--- src/rtl/dsm_sched_pkg.sv ---
// dsm_sched_pkg
//   Shared definitions for the delta-sigma OSR scheduler:
//   - sched_state_t    : scheduler FSM states
//   - UNDERRUN_CNT_W   : width of the saturating underrun counter
//   - MUTE_VALUE       : sample presented when muted (midscale, signed zero)
package dsm_sched_pkg;

  typedef enum logic [1:0] {
    IDLE  = 2'd0,
    PRIME = 2'd1,
    RUN   = 2'd2,
    STOP  = 2'd3
  } sched_state_t;

  localparam int UNDERRUN_CNT_W = 16;
  localparam int MUTE_VALUE     = 0;

endpackage

--- src/rtl/dsm_tick_gen.sv ---
// dsm_tick_gen
//   Programmable tick divider. Fires one tick every div_q+1 unstalled cycles.
//   Ports:
//     aclk, arst_n : clock, asynchronous active-low reset
//     clear        : hold the divider at zero (no ticks while high)
//     stall        : freeze the divider and suppress ticks (beat pending)
//     div_q        : tick period minus one, in aclk cycles
//     tick         : single-cycle tick strobe (combinational from cnt_reg)
module dsm_tick_gen #(
  parameter int DIV_WIDTH = 8
) (
  input  logic                 aclk,
  input  logic                 arst_n,
  input  logic                 clear,
  input  logic                 stall,
  input  logic [DIV_WIDTH-1:0] div_q,
  output logic                 tick
);

  logic [DIV_WIDTH-1:0] cnt_reg;

  assign tick = !clear && !stall && (cnt_reg == div_q);

  always_ff @(posedge aclk or negedge arst_n) begin
    if (!arst_n) begin
      cnt_reg <= '0;
    end else if (clear || tick) begin
      cnt_reg <= '0;
    end else if (!stall) begin
      cnt_reg <= cnt_reg + DIV_WIDTH'(1);
    end
  end

endmodule

--- src/rtl/dsm_osr_scheduler.sv ---
// dsm_osr_scheduler
//   Converts a bursty PCM AXI-Stream into an evenly spaced modulator strobe
//   stream, holding each sample for 2^OSR_LOG2 beats.
//   Ports:
//     aclk, arst_n        : clock, asynchronous active-low reset
//     cfg_enable          : run request (level)
//     cfg_div             : tick period minus one, latched on IDLE->PRIME
//     s_axis_pcm_*        : upstream PCM samples (tdata/tvalid/tready)
//     m_axis_dsm_*        : samples to the modulator (tdata/tvalid/tready)
//     status_running      : high in PRIME, RUN and STOP
//     status_underrun     : one-cycle pulse per underrun
//     underrun_count      : saturating underrun counter, cleared by reset only
module dsm_osr_scheduler
  import dsm_sched_pkg::*;
#(
  parameter int WIDTH     = 16,
  parameter int OSR_LOG2  = 6,
  parameter int DIV_WIDTH = 8
) (
  input  logic                      aclk,
  input  logic                      arst_n,
  input  logic                      cfg_enable,
  input  logic [DIV_WIDTH-1:0]      cfg_div,
  input  logic signed [WIDTH-1:0]   s_axis_pcm_tdata,
  input  logic                      s_axis_pcm_tvalid,
  output logic                      s_axis_pcm_tready,
  output logic signed [WIDTH-1:0]   m_axis_dsm_tdata,
  output logic                      m_axis_dsm_tvalid,
  input  logic                      m_axis_dsm_tready,
  output logic                      status_running,
  output logic                      status_underrun,
  output logic [UNDERRUN_CNT_W-1:0] underrun_count
);

  localparam logic signed [WIDTH-1:0]   MUTE     = WIDTH'(MUTE_VALUE);
  localparam logic [OSR_LOG2-1:0]       REP_LAST = '1;
  localparam logic [UNDERRUN_CNT_W-1:0] CNT_MAX  = '1;

  sched_state_t              state_reg;
  logic [DIV_WIDTH-1:0]      div_q_reg;
  logic signed [WIDTH-1:0]   cur_reg;
  logic signed [WIDTH-1:0]   nxt_reg;
  logic                      nxt_full_reg;
  logic [OSR_LOG2-1:0]       rep_reg;
  logic                      tvalid_reg;
  logic                      underrun_reg;
  logic [UNDERRUN_CNT_W-1:0] ucnt_reg;

  logic pcm_fire;
  logic beat;
  logic reload;
  logic tick;
  logic tick_clear;
  logic tick_stall;

  assign s_axis_pcm_tready = ((state_reg == PRIME) || (state_reg == RUN)) && !nxt_full_reg;
  assign pcm_fire          = s_axis_pcm_tvalid && s_axis_pcm_tready;
  assign beat              = tvalid_reg && m_axis_dsm_tready;
  assign reload            = beat && (rep_reg == REP_LAST);

  // Divider only runs while beats are being produced; it freezes while the
  // modulator holds off a pending beat so no tick is ever lost.
  assign tick_clear = (state_reg == IDLE) || (state_reg == PRIME);
  assign tick_stall = tvalid_reg && !m_axis_dsm_tready;

  dsm_tick_gen #(
    .DIV_WIDTH (DIV_WIDTH)
  ) u_tick_gen (
    .aclk   (aclk),
    .arst_n (arst_n),
    .clear  (tick_clear),
    .stall  (tick_stall),
    .div_q  (div_q_reg),
    .tick   (tick)
  );

  always_ff @(posedge aclk or negedge arst_n) begin
    if (!arst_n) begin
      state_reg    <= IDLE;
      div_q_reg    <= '0;
      cur_reg      <= MUTE;
      nxt_reg      <= MUTE;
      nxt_full_reg <= 1'b0;
      rep_reg      <= '0;
      tvalid_reg   <= 1'b0;
      underrun_reg <= 1'b0;
      ucnt_reg     <= '0;
    end else begin
      underrun_reg <= 1'b0;

      if (tick) begin
        tvalid_reg <= 1'b1;
      end else if (beat) begin
        tvalid_reg <= 1'b0;
      end

      if (beat) begin
        rep_reg <= rep_reg + 1'b1;
      end

      case (state_reg)
        IDLE: begin
          tvalid_reg   <= 1'b0;
          rep_reg      <= '0;
          cur_reg      <= MUTE;
          nxt_full_reg <= 1'b0;
          if (cfg_enable) begin
            div_q_reg <= cfg_div;
            state_reg <= PRIME;
          end
        end

        PRIME: begin
          if (nxt_full_reg) begin
            cur_reg      <= nxt_reg;
            nxt_full_reg <= 1'b0;
            state_reg    <= RUN;
          end else if (pcm_fire) begin
            nxt_reg      <= s_axis_pcm_tdata;
            nxt_full_reg <= 1'b1;
          end else if (!cfg_enable) begin
            state_reg <= IDLE;
          end
        end

        RUN: begin
          if (reload) begin
            if (!cfg_enable) begin
              // Stop request: mute instead of reloading. A sample caught in
              // this cycle lands in nxt and is discarded by the STOP flush.
              state_reg <= STOP;
              cur_reg   <= MUTE;
              if (pcm_fire) begin
                nxt_reg      <= s_axis_pcm_tdata;
                nxt_full_reg <= 1'b1;
              end
            end else if (nxt_full_reg) begin
              cur_reg      <= nxt_reg;
              nxt_full_reg <= 1'b0;
            end else if (pcm_fire) begin
              // Sample arrived exactly on the reload beat: bypass nxt.
              cur_reg <= s_axis_pcm_tdata;
            end else begin
              cur_reg      <= MUTE;
              underrun_reg <= 1'b1;
              if (ucnt_reg != CNT_MAX) begin
                ucnt_reg <= ucnt_reg + 1'b1;
              end
            end
          end else if (pcm_fire) begin
            nxt_reg      <= s_axis_pcm_tdata;
            nxt_full_reg <= 1'b1;
          end
        end

        STOP: begin
          // rep wrapped to zero on entry, so the next reload beat closes a
          // full OSR period of mute.
          if (reload) begin
            tvalid_reg   <= 1'b0;
            nxt_full_reg <= 1'b0;
            state_reg    <= IDLE;
          end
        end

        default: state_reg <= IDLE;
      endcase
    end
  end

  assign m_axis_dsm_tdata  = cur_reg;
  assign m_axis_dsm_tvalid = tvalid_reg;
  assign status_running    = (state_reg != IDLE);
  assign status_underrun   = underrun_reg;
  assign underrun_count    = ucnt_reg;

endmodule

--- config.mk ---
export PLATFORM = asap7
export DESIGN_NAME = dsm_osr_scheduler
export DESIGN_NICKNAME = d
export VERILOG_FILES = /design/src/rtl/dsm_sched_pkg.sv /design/src/rtl/dsm_tick_gen.sv /design/src/rtl/dsm_osr_scheduler.sv
export SDC_FILE = /design/constraint.sdc
export NUM_CORES = 1
export LEC_CHECK = 0
export ABC_AREA = 1
export BUFFER_PORTS_ARGS = -buffer_cell BUFx2_ASAP7_75t_R
export CAP_MARGIN = 20
export CORE_ASPECT_RATIO = 1.25
export CORE_MARGIN = 1
export CORE_UTILIZATION = 40
export CORNER = TC
export CTS_BUF_LIST = BUFx2_ASAP7_75t_R
export CTS_CLUSTER_DIAMETER = 10
export CTS_CLUSTER_SIZE = 16
export DETAILED_ROUTE_END_ITERATION = 8
export PLACE_DENSITY = 0.59
export SYNTH_ARGS = -nofsm -noshare
export SYNTH_HDL_FRONTEND = slang
export SYNTH_SLANG_ARGS = --single-unit
--- constraint.sdc ---
# times in ps, capacitances in fF
create_clock -name aclk -period 405 [get_ports aclk]
set_input_delay 40.5 -clock aclk [delete_from_list [all_inputs] [get_ports aclk]]
set_output_delay 40.5 -clock aclk [all_outputs]
set_load 1 [all_outputs]
==> results of run 1 <==
power groups by stage:
| stage | registers (mW) | clock network [mW] | logic [mW] |
|---|---|---|---|
| after detailed placement | 0.350 | 0 | 0.454 |
| after global placement | 0.350 | 0 | 0.450 |
| after CTS | 0.344 | 0.108 | 0.459 |
| after global routing | 0.349 | 0.114 | 0.484 |
| after floorplan | 0.338 | 0 | 0.400 |
| final | 0.343 | 0.104 | 0.457 |
metrics by stage:
step | setup WS (ps) | utilization | hold slack (ps) | cells
6_report | 104 | 0.496 | 6.45 | 756
2_1_floorplan | 133 | - | 19.3 | 549
5_1_grt | 88.8 | 0.496 | 0.0273 | 756
3_5_place_dp | 112 | 0.474 | 67.1 | 707
3_3_place_gp | 117 | 0.474 | 66.9 | 707
4_1_cts | 99.7 | 0.492 | 0.269 | 747
tightest hold or removal path: cells and delay by family:
| kind | cells | cell delay (ps) |
|---|---|---|
| AOI/OAI and AO/OA | 2 | 31 |
| buffers and inverters | 1 | 21 |
area by class of cell:
type / instances / area share
timing repair buffer: 104 / 0.0970
clock inverter: 4 / 0.00311
tap: 104 / 0.0381
tie: 75 / 0.0412
inverter: 79 / 0.0450
multi-input combinational: 304 / 0.409
clock buffer: 11 / 0.0101
sequential: 75 / 0.357
path summary, 6_finish.rpt:
kind | slack (ps) | cells after the start | endpoint | start
worst max-delay path | 104 | 3 | status_running | state_reg[0]$_DFFE_PN0P_
worst min-delay path | 6 | 3 | nxt_full_reg$_DFFE_PN0P_ | cfg_enable
worst max register to register | 105 | 6 | nxt_reg[6]$_DFFE_PN0P_ | state_reg[1]$_DFFE_PN0P_
worst min register to register | 68 | 1 | underrun_count[15]$_DFFE_PN0P_ | underrun_count[15]$_DFFE_PN0P_
max in group asynchronous | 282 | 3 | u_tick_gen.cnt_reg[5]$_DFFE_PN0P_ | arst_n
min in group asynchronous | 11 | 2 | underrun_count[8]$_DFFE_PN0P_ | arst_n
cells in the final DEF (no fill, tap or decap), types with 2 or more instances in the layout:
cell	count
NOR2x1	46
AO21x1	25
OA211x2	2
OR3x1	18
BUFx2	109
NAND2x2	2
NAND3x1	10
OAI21x1	56
NAND2x1	49
AND4x1	3
NOR3x1	3
BUFx3	5
OA21x2	29
XNOR2x2	7
INVx2	10
XOR2x2	16
NOR2x2	2
AOI21x1	6
INVx1	71
AND2x2	9
INVx3	2
AND3x1	11
DFFASRHQNx1	75
TIEHIx1	75
cell families (layout without fill, tap and decap cells):
family	Yosys count	count (layout)	synth area share
flip-flops	75	75	0.430
AND/OR/NAND/NOR	158	158	0.234
XOR/XNOR	24	24	0.0584
buffers and inverters	95	198	0.0768
other	1	75	0.000662
AO/OA/AOI/OAI	122	122	0.200
routing by layer:
| layer | global-route usage | vias up |
|---|---|---|
| M3 | 0.144 | 177 |
| M7 | 0 | - |
| M2 | 0.156 | 2489 |
| M1 | - | 1780 |
| M5 | 0.0282 | 0 |
| M6 | 0 | 0 |
| M4 | 0.0180 | 46 |
==> impl_metrics.json, run 1 <==
{
  "cp-end-kind": "output pin",
  "highest_layer": "M5",
  "p_int_mw": 0.526,
  "skew_ps": 6.52,
  "finalPower_mw": 0.904,
  "finalCriticalPeriod_ps": 301,
  "fmax_ghz": 3.32,
  "path_clk_slew_ps": 37,
  "netlist_instances": 475,
  "status": "finished, final reports clean",
  "nNetsFinal": 677,
  "routed_wirelength_mm": 1.20,
  "critPathBufInv": 2,
  "synthFlopType": "DFFASRHQNx1",
  "ant_nets": 0,
  "synth_top_area_frac": 0.430,
  "area_growth_pct": 20.5,
  "hold_violations": 0,
  "path_max_fanout": 9,
  "ys_seq_area_frac": 0.430,
  "dieWidth_um": 13.5,
  "placed_area_um2": 76.1,
  "dieArea_um2": 221,
  "fin_crit_sh": 0.743,
  "multi_input_area_um2": 32.6,
  "post-route-cell-area_um2": 79.7,
  "synth_seq_cells": 75,
  "maxSlewViolCount": 0,
  "worst_path_largest_cell_delay_ps": 97,
  "async_flop_share": 1.00,
  "power.density_nw_per_um2": 11300,
  "die_h_um": 16.4,
  "grt_pass1_wl_mm": 2.00,
  "yosysWarnings": 1,
  "clkPwrFrac": 0.115,
  "cp_top_family": "flip-flops",
  "gp_congestion": 0.521,
  "p_switching_mw": 0.378,
  "wl_m2_um": 476,
  "post_drt_wl_per_cell_um": 1.59,
  "finalSetupViolations": 0,
  "synth_area_per_cell_um2": 0.139,
  "cap_viol_max_count": 0,
  "cts_htree_levels": 3,
  "hp-class": "in -> reg",
  "grt_max_degree": 45,
  "routed-via-count": 4492,
  "grt_pass1_vias": 4314,
  "synth_area_leaders": "DFFASRHQNx1 43%, OAI21x1 9.9%, NAND2x1 6.5%",
  "hpwl_um": 873,
  "rsz0062_at_grt": "no",
  "core_um2": 161,
  "critPathKind": "reg -> out",
  "num_io_pins": 65,
  "drtIter0Drc": 42,
  "ir_worst_vdd_uv": 2550,
  "rows": 52,
  "fin_setup_tns_ps": 0,
  "cts_sinks": 75,
  "place.port_buffers": 64,
  "via_per_inst": 5.94,
  "startpoint_type": "register",
  "synth_area_um2": 66.1,
  "synth_largest_area_cell": "DFFASRHQNx1",
  "ctsResizeCount": 0,
  "p_leak_nw": 56.2,
  "drive_gt1_frac": 0.304,
  "combPwrFrac": 0.506,
  "cts_tree": "done",
  "dr_wl_m3_um": 599,
  "overflow": 0,
  "p_seq_frac": 0.380,
  "critPathSlowestCell": "DFFASRHQNx1",
  "hold_buffers": 25,
  "clock_latency_ps": 66,
  "cts_buffers": 9,
  "crit_path_cell_trace": "AND2x2 > INVx2 > BUFx2",
  "drt_pass1_iterations": 3,
  "slew_headroom": 0.508,
  "fill_cells": 881,
  "route.detailed.drc": 0,
  "yosysMostFrequentCell": "DFFASRHQNx1",
  "grt_usage": 0.0706,
  "critPathArrivalTime_ps": 260,
  "initial_utilization": 0.411,
  "synth_cell_types": 36,
  "synth_commonest_cells": "75 x DFFASRHQNx1, 71 x INVx1, 56 x OAI21x1, 49 x NAND2x1, 46 x NOR2x1",
  "cts-root-buf": "BUFx2",
  "insertedDiodeCount": 0,
  "cts_buffer_depth": 2,
  "cts_setup_buffers": 0,
  "wl_m4_um": 80,
  "seqCellArea_um2": 28.4,
  "cp.required_ps": 365,
  "tightest_slew_ps": 157,
  "switching_share": 0.418
}
No activity file was read; power rests on OpenSTA's default activity.
==> run 2, diff against run 1 <==
--- a/config.mk
+++ b/config.mk
@@ -5,7 +5,7 @@
 export SDC_FILE = /design/constraint.sdc
 export NUM_CORES = 1
 export LEC_CHECK = 0
-export ABC_AREA = 1
+export ABC_AREA = 0
 export BUFFER_PORTS_ARGS = -buffer_cell BUFx2_ASAP7_75t_R
 export CAP_MARGIN = 20
 export CORE_ASPECT_RATIO = 1.25
@@ -16,7 +16,7 @@
 export CTS_CLUSTER_DIAMETER = 10
 export CTS_CLUSTER_SIZE = 16
 export DETAILED_ROUTE_END_ITERATION = 8
-export PLACE_DENSITY = 0.59
+export PLACE_DENSITY = 0.62
 export SYNTH_ARGS = -nofsm -noshare
 export SYNTH_HDL_FRONTEND = slang
 export SYNTH_SLANG_ARGS = --single-unit
==> constraint.sdc (replaced) <==
# times in ps, capacitances in fF
create_clock -name aclk -period 260 [get_ports aclk]
set_input_delay 26 -clock aclk [delete_from_list [all_inputs] [get_ports aclk]]
set_output_delay 26 -clock aclk [all_outputs]
set_load 1 [all_outputs]
==> run 2 against run 1 <==
Compared with the run above:
- the run now ends with negative setup slack unresolved
- setup slack lost 140 ps
- clock skew grew 0.31 ps
- utilization grew 8.2 points
- critical path type is now reg -> reg
- routed wire length shrank 5.0%
- sequential power grew 63%
- synthesized cell count shrank 25%
- largest cell class is now flip-flops and latches
==> impl_metrics.json, run 2 <==
{
  "cts-root-buf": "BUFx2",
  "hold_violations": 0,
  "layout.cells.most_common": "BUFx2",
  "fin_ws_ps": -31.8,
  "core_um2": 135,
  "maxSlewViolCount": 0,
  "drive_gt1_frac": 0.466,
  "critPathBufInv": 0,
  "wl_m4_um": 95,
  "critPathKind": "reg -> reg",
  "post_drt_wl_per_cell_um": 1.59,
  "drtIter0Drc": 72,
  "finalCriticalPeriod_ps": 292,
  "nNetsFinal": 646,
  "critPathArrivalTime_ps": 337,
  "cts_sinks": 75,
  "synth_area_per_cell_um2": 0.154,
  "finalSetupViolations": 53,
  "async_flop_share": 1.00,
  "cts_tree": "done",
  "hp-class": "in -> reg",
  "reg2reg_from": "underrun_count[3]$_DFFE_PN0P_",
  "synth_cell_types": 29,
  "hpwl_um": 733,
  "failed_checks": "negative setup slack",
  "dr_wl_m3_um": 579,
  "crit_path_cell_trace": "OR5x1 > OR4x1 > OR4x1 > OR4x1 > XNOR2x1",
  "ir_worst_vdd_uv": 7100,
  "r2r_slack_ps": -32,
  "worst_path_largest_cell_delay_ps": 66,
  "routed_wirelength_mm": 1.14,
  "grt_pass1_wl_mm": 1.85,
  "r2r_end": "underrun_count[13]$_DFFE_PN0P_",
  "path_depth": 5,
  "final_util": 0.578,
  "drt_pass1_iterations": 3,
  "slew_headroom": 0.540,
  "cp_top_family": "simple AND/OR/NAND/NOR gates",
  "cp-end-kind": "register",
  "synth_area_leaders": "DFFASRHQNx1 52%, OA21x2 6.5%, INVx1 4.5%",
  "synth_area_um2": 55.0,
  "initial_utilization": 0.407,
  "wl_m2_um": 433,
  "ant_nets": 0,
  "tightest_slew_ps": 147,
  "dieWidth_um": 12.5,
  "synth_seq_cells": 75,
  "dieArea_um2": 189,
  "grt_max_degree": 76,
  "mostFrequentLayoutCells": "124 x BUFx2, 75 x DFFASRHQNx1, 75 x TIEHIx1",
  "status": "finished, violations left",
  "cp.required_ps": 305,
  "rsz0062_at_grt": "yes",
  "startpoint_type": "register",
  "path_clk_slew_ps": 39,
  "route.detailed.drc": 0,
  "place.port_buffers": 64,
  "cts_htree_levels": 3,
  "hold_end": "div_q_reg[4]$_DFFE_PN0P_",
  "cap_viol_max_count": 0,
  "min_from": "cfg_div[4]",
  "synth_commonest_cells": "75 x DFFASRHQNx1, 57 x INVx1, 35 x OA21x2, 25 x NAND2x1, 18 x OR4x1",
  "skew_ps": 6.84,
  "gp_congestion": 0.533,
  "ys_seq_area_frac": 0.517,
  "grt_pass1_vias": 4112,
  "path_max_fanout": 3,
  "yosysMostFrequentCell": "DFFASRHQNx1",
  "cpMostUsedCell": "OR4x1",
  "overflow": 0,
  "p_leak_nw": 63.9,
  "fin_crit_sh": 1.12,
  "routed-via-count": 4246,
  "critPathSlowestCell": "DFFASRHQNx1",
  "yosysWarnings": 1,
  "ff2ff_path_depth": 5,
  "die_h_um": 15.1,
  "via_per_inst": 5.91,
  "hold_depth": 4,
  "clock_latency_ps": 66,
  "fmax_ghz": 3.43,
  "insertedDiodeCount": 0,
  "synth_top_area_frac": 0.517,
  "netlist_instances": 357,
  "cts_buffers": 9,
  "grt_usage": 0.0753,
  "dp_slack_ps": -38.0,
  "synthFlopType": "DFFASRHQNx1",
  "fill_cells": 706,
  "cts_buffer_depth": 2,
  "area_growth_pct": 42.0,
  "power.density_nw_per_um2": 16200,
  "synth_largest_area_cell": "DFFASRHQNx1",
  "rows": 48,
  "num_io_pins": 65
}
run 2: cell types whose count changed in the layout (fill, tap and decap cells not counted), sizes merged, moves of 17 or more:
cell / before / now
NAND2: 51 / 25
INV: 83 / 63
OAI21: 56 / 6
BUF: 115 / 200
OR4: 1 / 18
NOR2: 48 / 13
run 2: final cells by class:
class                   instances  area (um2)  share of cell area
flip-flops and latches         75        28.4               0.364
multi-input cells             209        23.8               0.305
repair buffers                190        16.0               0.205
tie cells                      75        3.28              0.0420
well taps                      96        2.80              0.0359
inverters                      57        2.57              0.0329
clock buffers                  10       0.729             0.00934
clock inverters                 6       0.408             0.00523
run 2: how the worst max path moves through the flow:
stage | start | slack [ps] | end
2_1_floorplan | rep_reg[2]$_DFFE_PN0P_ | -53 | underrun_count[2]$_DFFE_PN0P_
3_3_place_gp | underrun_count[2]$_DFFE_PN0P_ | -34 | underrun_count[13]$_DFFE_PN0P_
3_5_place_dp | underrun_count[2]$_DFFE_PN0P_ | -38 | underrun_count[13]$_DFFE_PN0P_
4_1_cts | underrun_count[4]$_DFFE_PN0P_ | -33 | underrun_count[13]$_DFFE_PN0P_
5_1_grt | rep_reg[5]$_DFFE_PN0P_ | -40 | underrun_count[6]$_DFFE_PN0P_
6_report | underrun_count[3]$_DFFE_PN0P_ | -32 | underrun_count[13]$_DFFE_PN0P_
run 2: cell families after synthesis:
logic type             after synthesis  share of synthesized area
XOR/XNOR                            26                     0.0788
buffers and inverters               73                     0.0698
AND/OR/NAND/NOR                    108                      0.183
other                                1                   0.000796
flip-flops                          75                      0.517
AO/OA/AOI/OAI                       74                      0.150
run 2: stage by stage:
stage | TNS (ps) | hold slack (ps) | cells | total power, mW | area [um2]
2_1_floorplan | -1244 | 4.84 | 431 | 0.914 | 58.5
3_3_place_gp | -889 | 50.6 | 626 | 1.05 | 69.4
3_5_place_dp | -966 | 50.8 | 626 | 1.06 | 69.4
4_1_cts | -1004 | 2.44 | 710 | 1.26 | 76.5
5_1_grt | -1541 | 0.693 | 718 | 1.31 | 78.0
6_report | -1058 | 6.92 | 718 | 1.26 | 78.0
run 2: tightest hold or removal path: stages:
cell	delay [ps]
BUFx2	15
BUFx2	17
BUFx2	17
AO21x1	19
run 2: repair_timing:
item | CTS | global route
pin swaps | 24 | 18
resized for setup | 16 | 25
hold buffers | 51 | 0
endpoints found under the setup margin | 59 | 60
endpoints found under the hold margin | 116 | 0
cloned | 5 | 2
setup buffers | 12 | 6
run 2: layer usage:
metal	track usage	share of wire	vias up
M2	0.166	0.38	2350
M3	0.155	0.51	224
M5	0.0258	0.031	0
M7	0	0	-
M6	0	0	0
M4	0.0201	0.083	44
M1	-	-	1628
run 2: report_power, final:
part | switching, mW | total [mW] | internal [mW]
clock | 0.122 | 0.168 | 0.0464
combinational | 0.207 | 0.535 | 0.328
sequential | 0.0805 | 0.559 | 0.479
total | 0.409 | 1.26 | 0.854
==> run 3, diff against run 2 <==
--- a/config.mk
+++ b/config.mk
@@ -9,7 +9,7 @@
 export BUFFER_PORTS_ARGS = -buffer_cell BUFx2_ASAP7_75t_R
 export CAP_MARGIN = 20
 export CORE_ASPECT_RATIO = 1.25
-export CORE_MARGIN = 1
+export CORE_MARGIN = 1.2
 export CORE_UTILIZATION = 40
 export CORNER = TC
 export CTS_BUF_LIST = BUFx2_ASAP7_75t_R
==> run 3 against run 2 <==
Compared with the run above:
- the run still ends with negative setup slack unresolved
- global-route usage down 0.36 points
- worst hold slack worse by 6.1 ps
- utilization down 0.082 points
- combinational power down 0.7%
- clock power about the same
- power down 0.98%
- sequential share of layout area up 0.83 points
- final area down 2.2%
- clock-buffer cell count unchanged
- setup slack worse by 0.85 ps
- sequential power down 0.9%
- first-iteration DRC count up 78%
==> impl_metrics.json, run 3 (synthesis results as in run 2) <==
{
  "fin_setup_tns_ps": -1102,
  "core_um2": 132,
  "cp.required_ps": 308,
  "path_clk_slew_ps": 37,
  "switching_share": 0.322,
  "grt_pass1_vias": 4058,
  "cpMostUsedCell": "OR4x1",
  "critPathKind": "reg -> reg",
  "seqCellArea_um2": 28.4,
  "skew_ps": 6.46,
  "post_drt_wl_per_cell_um": 1.65,
  "via_per_inst": 5.98,
  "maxSlewViolCount": 0,
  "overflow": 0,
  "drtIter0Drc": 128,
  "hold_ws_ps": 0.841,
  "reg2reg_from": "rep_reg[2]$_DFFE_PN0P_",
  "fmax_ghz": 3.42,
  "fin_ws_ps": -32.6,
  "gp_congestion": 0.538,
  "grt_pass1_wl_mm": 1.89,
  "failed_checks": "negative setup slack",
  "drive_gt1_frac": 0.446,
  "grt_usage": 0.0718,
  "routed_wirelength_mm": 1.16,
  "p_switching_mw": 0.403,
  "cts_tree": "done",
  "cp-end-kind": "register",
  "critPathArrivalTime_ps": 341,
  "worst_path_largest_cell_delay_ps": 70,
  "tightest_slew_ps": 135,
  "startpoint_type": "register",
  "placed_area_um2": 68.8,
  "routed-via-count": 4211,
  "final_util": 0.577,
  "cts_htree_levels": 3,
  "fin_crit_sh": 1.13,
  "place.port_buffers": 64,
  "clock_latency_ps": 66,
  "fill_cells": 693,
  "status": "finished, violations left",
  "rows": 47,
  "slew_headroom": 0.580,
  "cts_buffers": 9,
  "post-route-cell-area_um2": 76.3,
  "finalPower_mw": 1.25,
  "ant_nets": 0,
  "hold_violations": 0,
  "p_seq_frac": 0.443,
  "ff2ff_path_depth": 6,
  "crit_path_cell_trace": "OR4x1 > OR4x1 > OR3x1 > BUFx6f > OR4x1 > XNOR2x2",
  "r2r_end": "underrun_count[6]$_DFFE_PN0P_",
  "num_io_pins": 65,
  "die_h_um": 15.5,
  "cts_buffer_depth": 2,
  "dieWidth_um": 12.9,
  "cap_viol_max_count": 0,
  "grt_max_degree": 76,
  "hp-class": "in -> async",
  "critPathSlowestCell": "DFFASRHQNx1",
  "p_int_mw": 0.847,
  "hpwl_um": 745,
  "final_cells": 704,
  "insertedDiodeCount": 0,
  "area_growth_pct": 38.8,
  "combPwrFrac": 0.425,
  "drt_pass1_iterations": 2,
  "ir_worst_vdd_uv": 5570,
  "dieArea_um2": 200,
  "mostFrequentLayoutCells": "123 x BUFx2, 75 x DFFASRHQNx1, 75 x TIEHIx1",
  "dp_slack_ps": -37.5,
  "rsz0062_at_grt": "yes",
  "layout.cells.most_common": "BUFx2",
  "finalSetupViolations": 53,
  "path_max_fanout": 12,
  "route.detailed.drc": 0,
  "cts_sinks": 75,
  "nNetsFinal": 634,
  "multi_input_area_um2": 23.4,
  "power.density_nw_per_um2": 16400,
  "cts-root-buf": "BUFx2",
  "clkPwrFrac": 0.132,
  "finalCriticalPeriod_ps": 293,
  "r2r_slack_ps": -33,
  "p_leak_nw": 60.3,
  "initial_utilization": 0.416,
  "placed_cells": 618
}
## run 3: cell types whose count changed in the layout (fill, tap and decap cells not counted)
cell,change
AND2x4,-1
NAND2x1,+6
AND2x2,+1
BUFx6f,-3
AO21x2,-1
BUFx3,-7
INVx6,-1
INVx1,-1
AO21x1,+1
NAND2x2,-6
INVx2,+1
BUFx2,-1
BUFx4f,-1
INVx4,+1
## run 3: worst max-delay path by stage
stage	start	endpoint	cells after the start
after global placement	underrun_count[2]$_DFFE_PN0P_	underrun_count[13]$_DFFE_PN0P_	5
final	rep_reg[2]$_DFFE_PN0P_	underrun_count[6]$_DFFE_PN0P_	6
after detailed placement	underrun_count[2]$_DFFE_PN0P_	underrun_count[13]$_DFFE_PN0P_	5
after global routing	rep_reg[3]$_DFFE_PN0P_	underrun_count[6]$_DFFE_PN0P_	6
after CTS	rep_reg[3]$_DFFE_PN0P_	underrun_count[6]$_DFFE_PN0P_	6
after floorplan	rep_reg[2]$_DFFE_PN0P_	underrun_count[2]$_DFFE_PN0P_	7
## run 3: metal layers
layer,global-route usage,routed length [um],vias to the layer above
M3,0.150,600,195
M6,0,0,0
M1,-,-,1607
M5,0.0182,27,0
M4,0.0224,79,48
M7,0,0,-
M2,0.158,451,2361
## run 3: repair_timing
action | CTS | global route
endpoints found under the hold margin | 115 | 1
pin swaps | 18 | 16
gates cloned | 4 | 1
hold buffers | 49 | 1
gates resized for setup | 17 | 9
setup buffers | 10 | 6
endpoints found under the setup margin | 59 | 58
## run 3: critical path, delay by kind of cell (launching register included)
kind,cells,cell delay [ps]
xor+xnor,1,29
buf+inv,1,23
flops,1,70
simple gates,4,153
## run 3: power groups by stage
stage	Sequential [mW]	Combinational [mW]	Clock [mW]
2_1_floorplan	0.565	0.349	0
3_3_place_gp	0.566	0.481	0
3_5_place_dp	0.566	0.486	0
4_1_cts	0.555	0.510	0.168
5_1_grt	0.563	0.558	0.179
6_report	0.554	0.531	0.165
## run 3: cell type report
cell class / count / area share
Multi-Input combinational cell: 209 / 0.306
Inverter: 57 / 0.0336
Clock inverter: 6 / 0.00516
Timing Repair Buffer: 178 / 0.194
Tie cell: 75 / 0.0430
Tap cell: 94 / 0.0359
Sequential cell: 75 / 0.373
Clock buffer: 10 / 0.00955
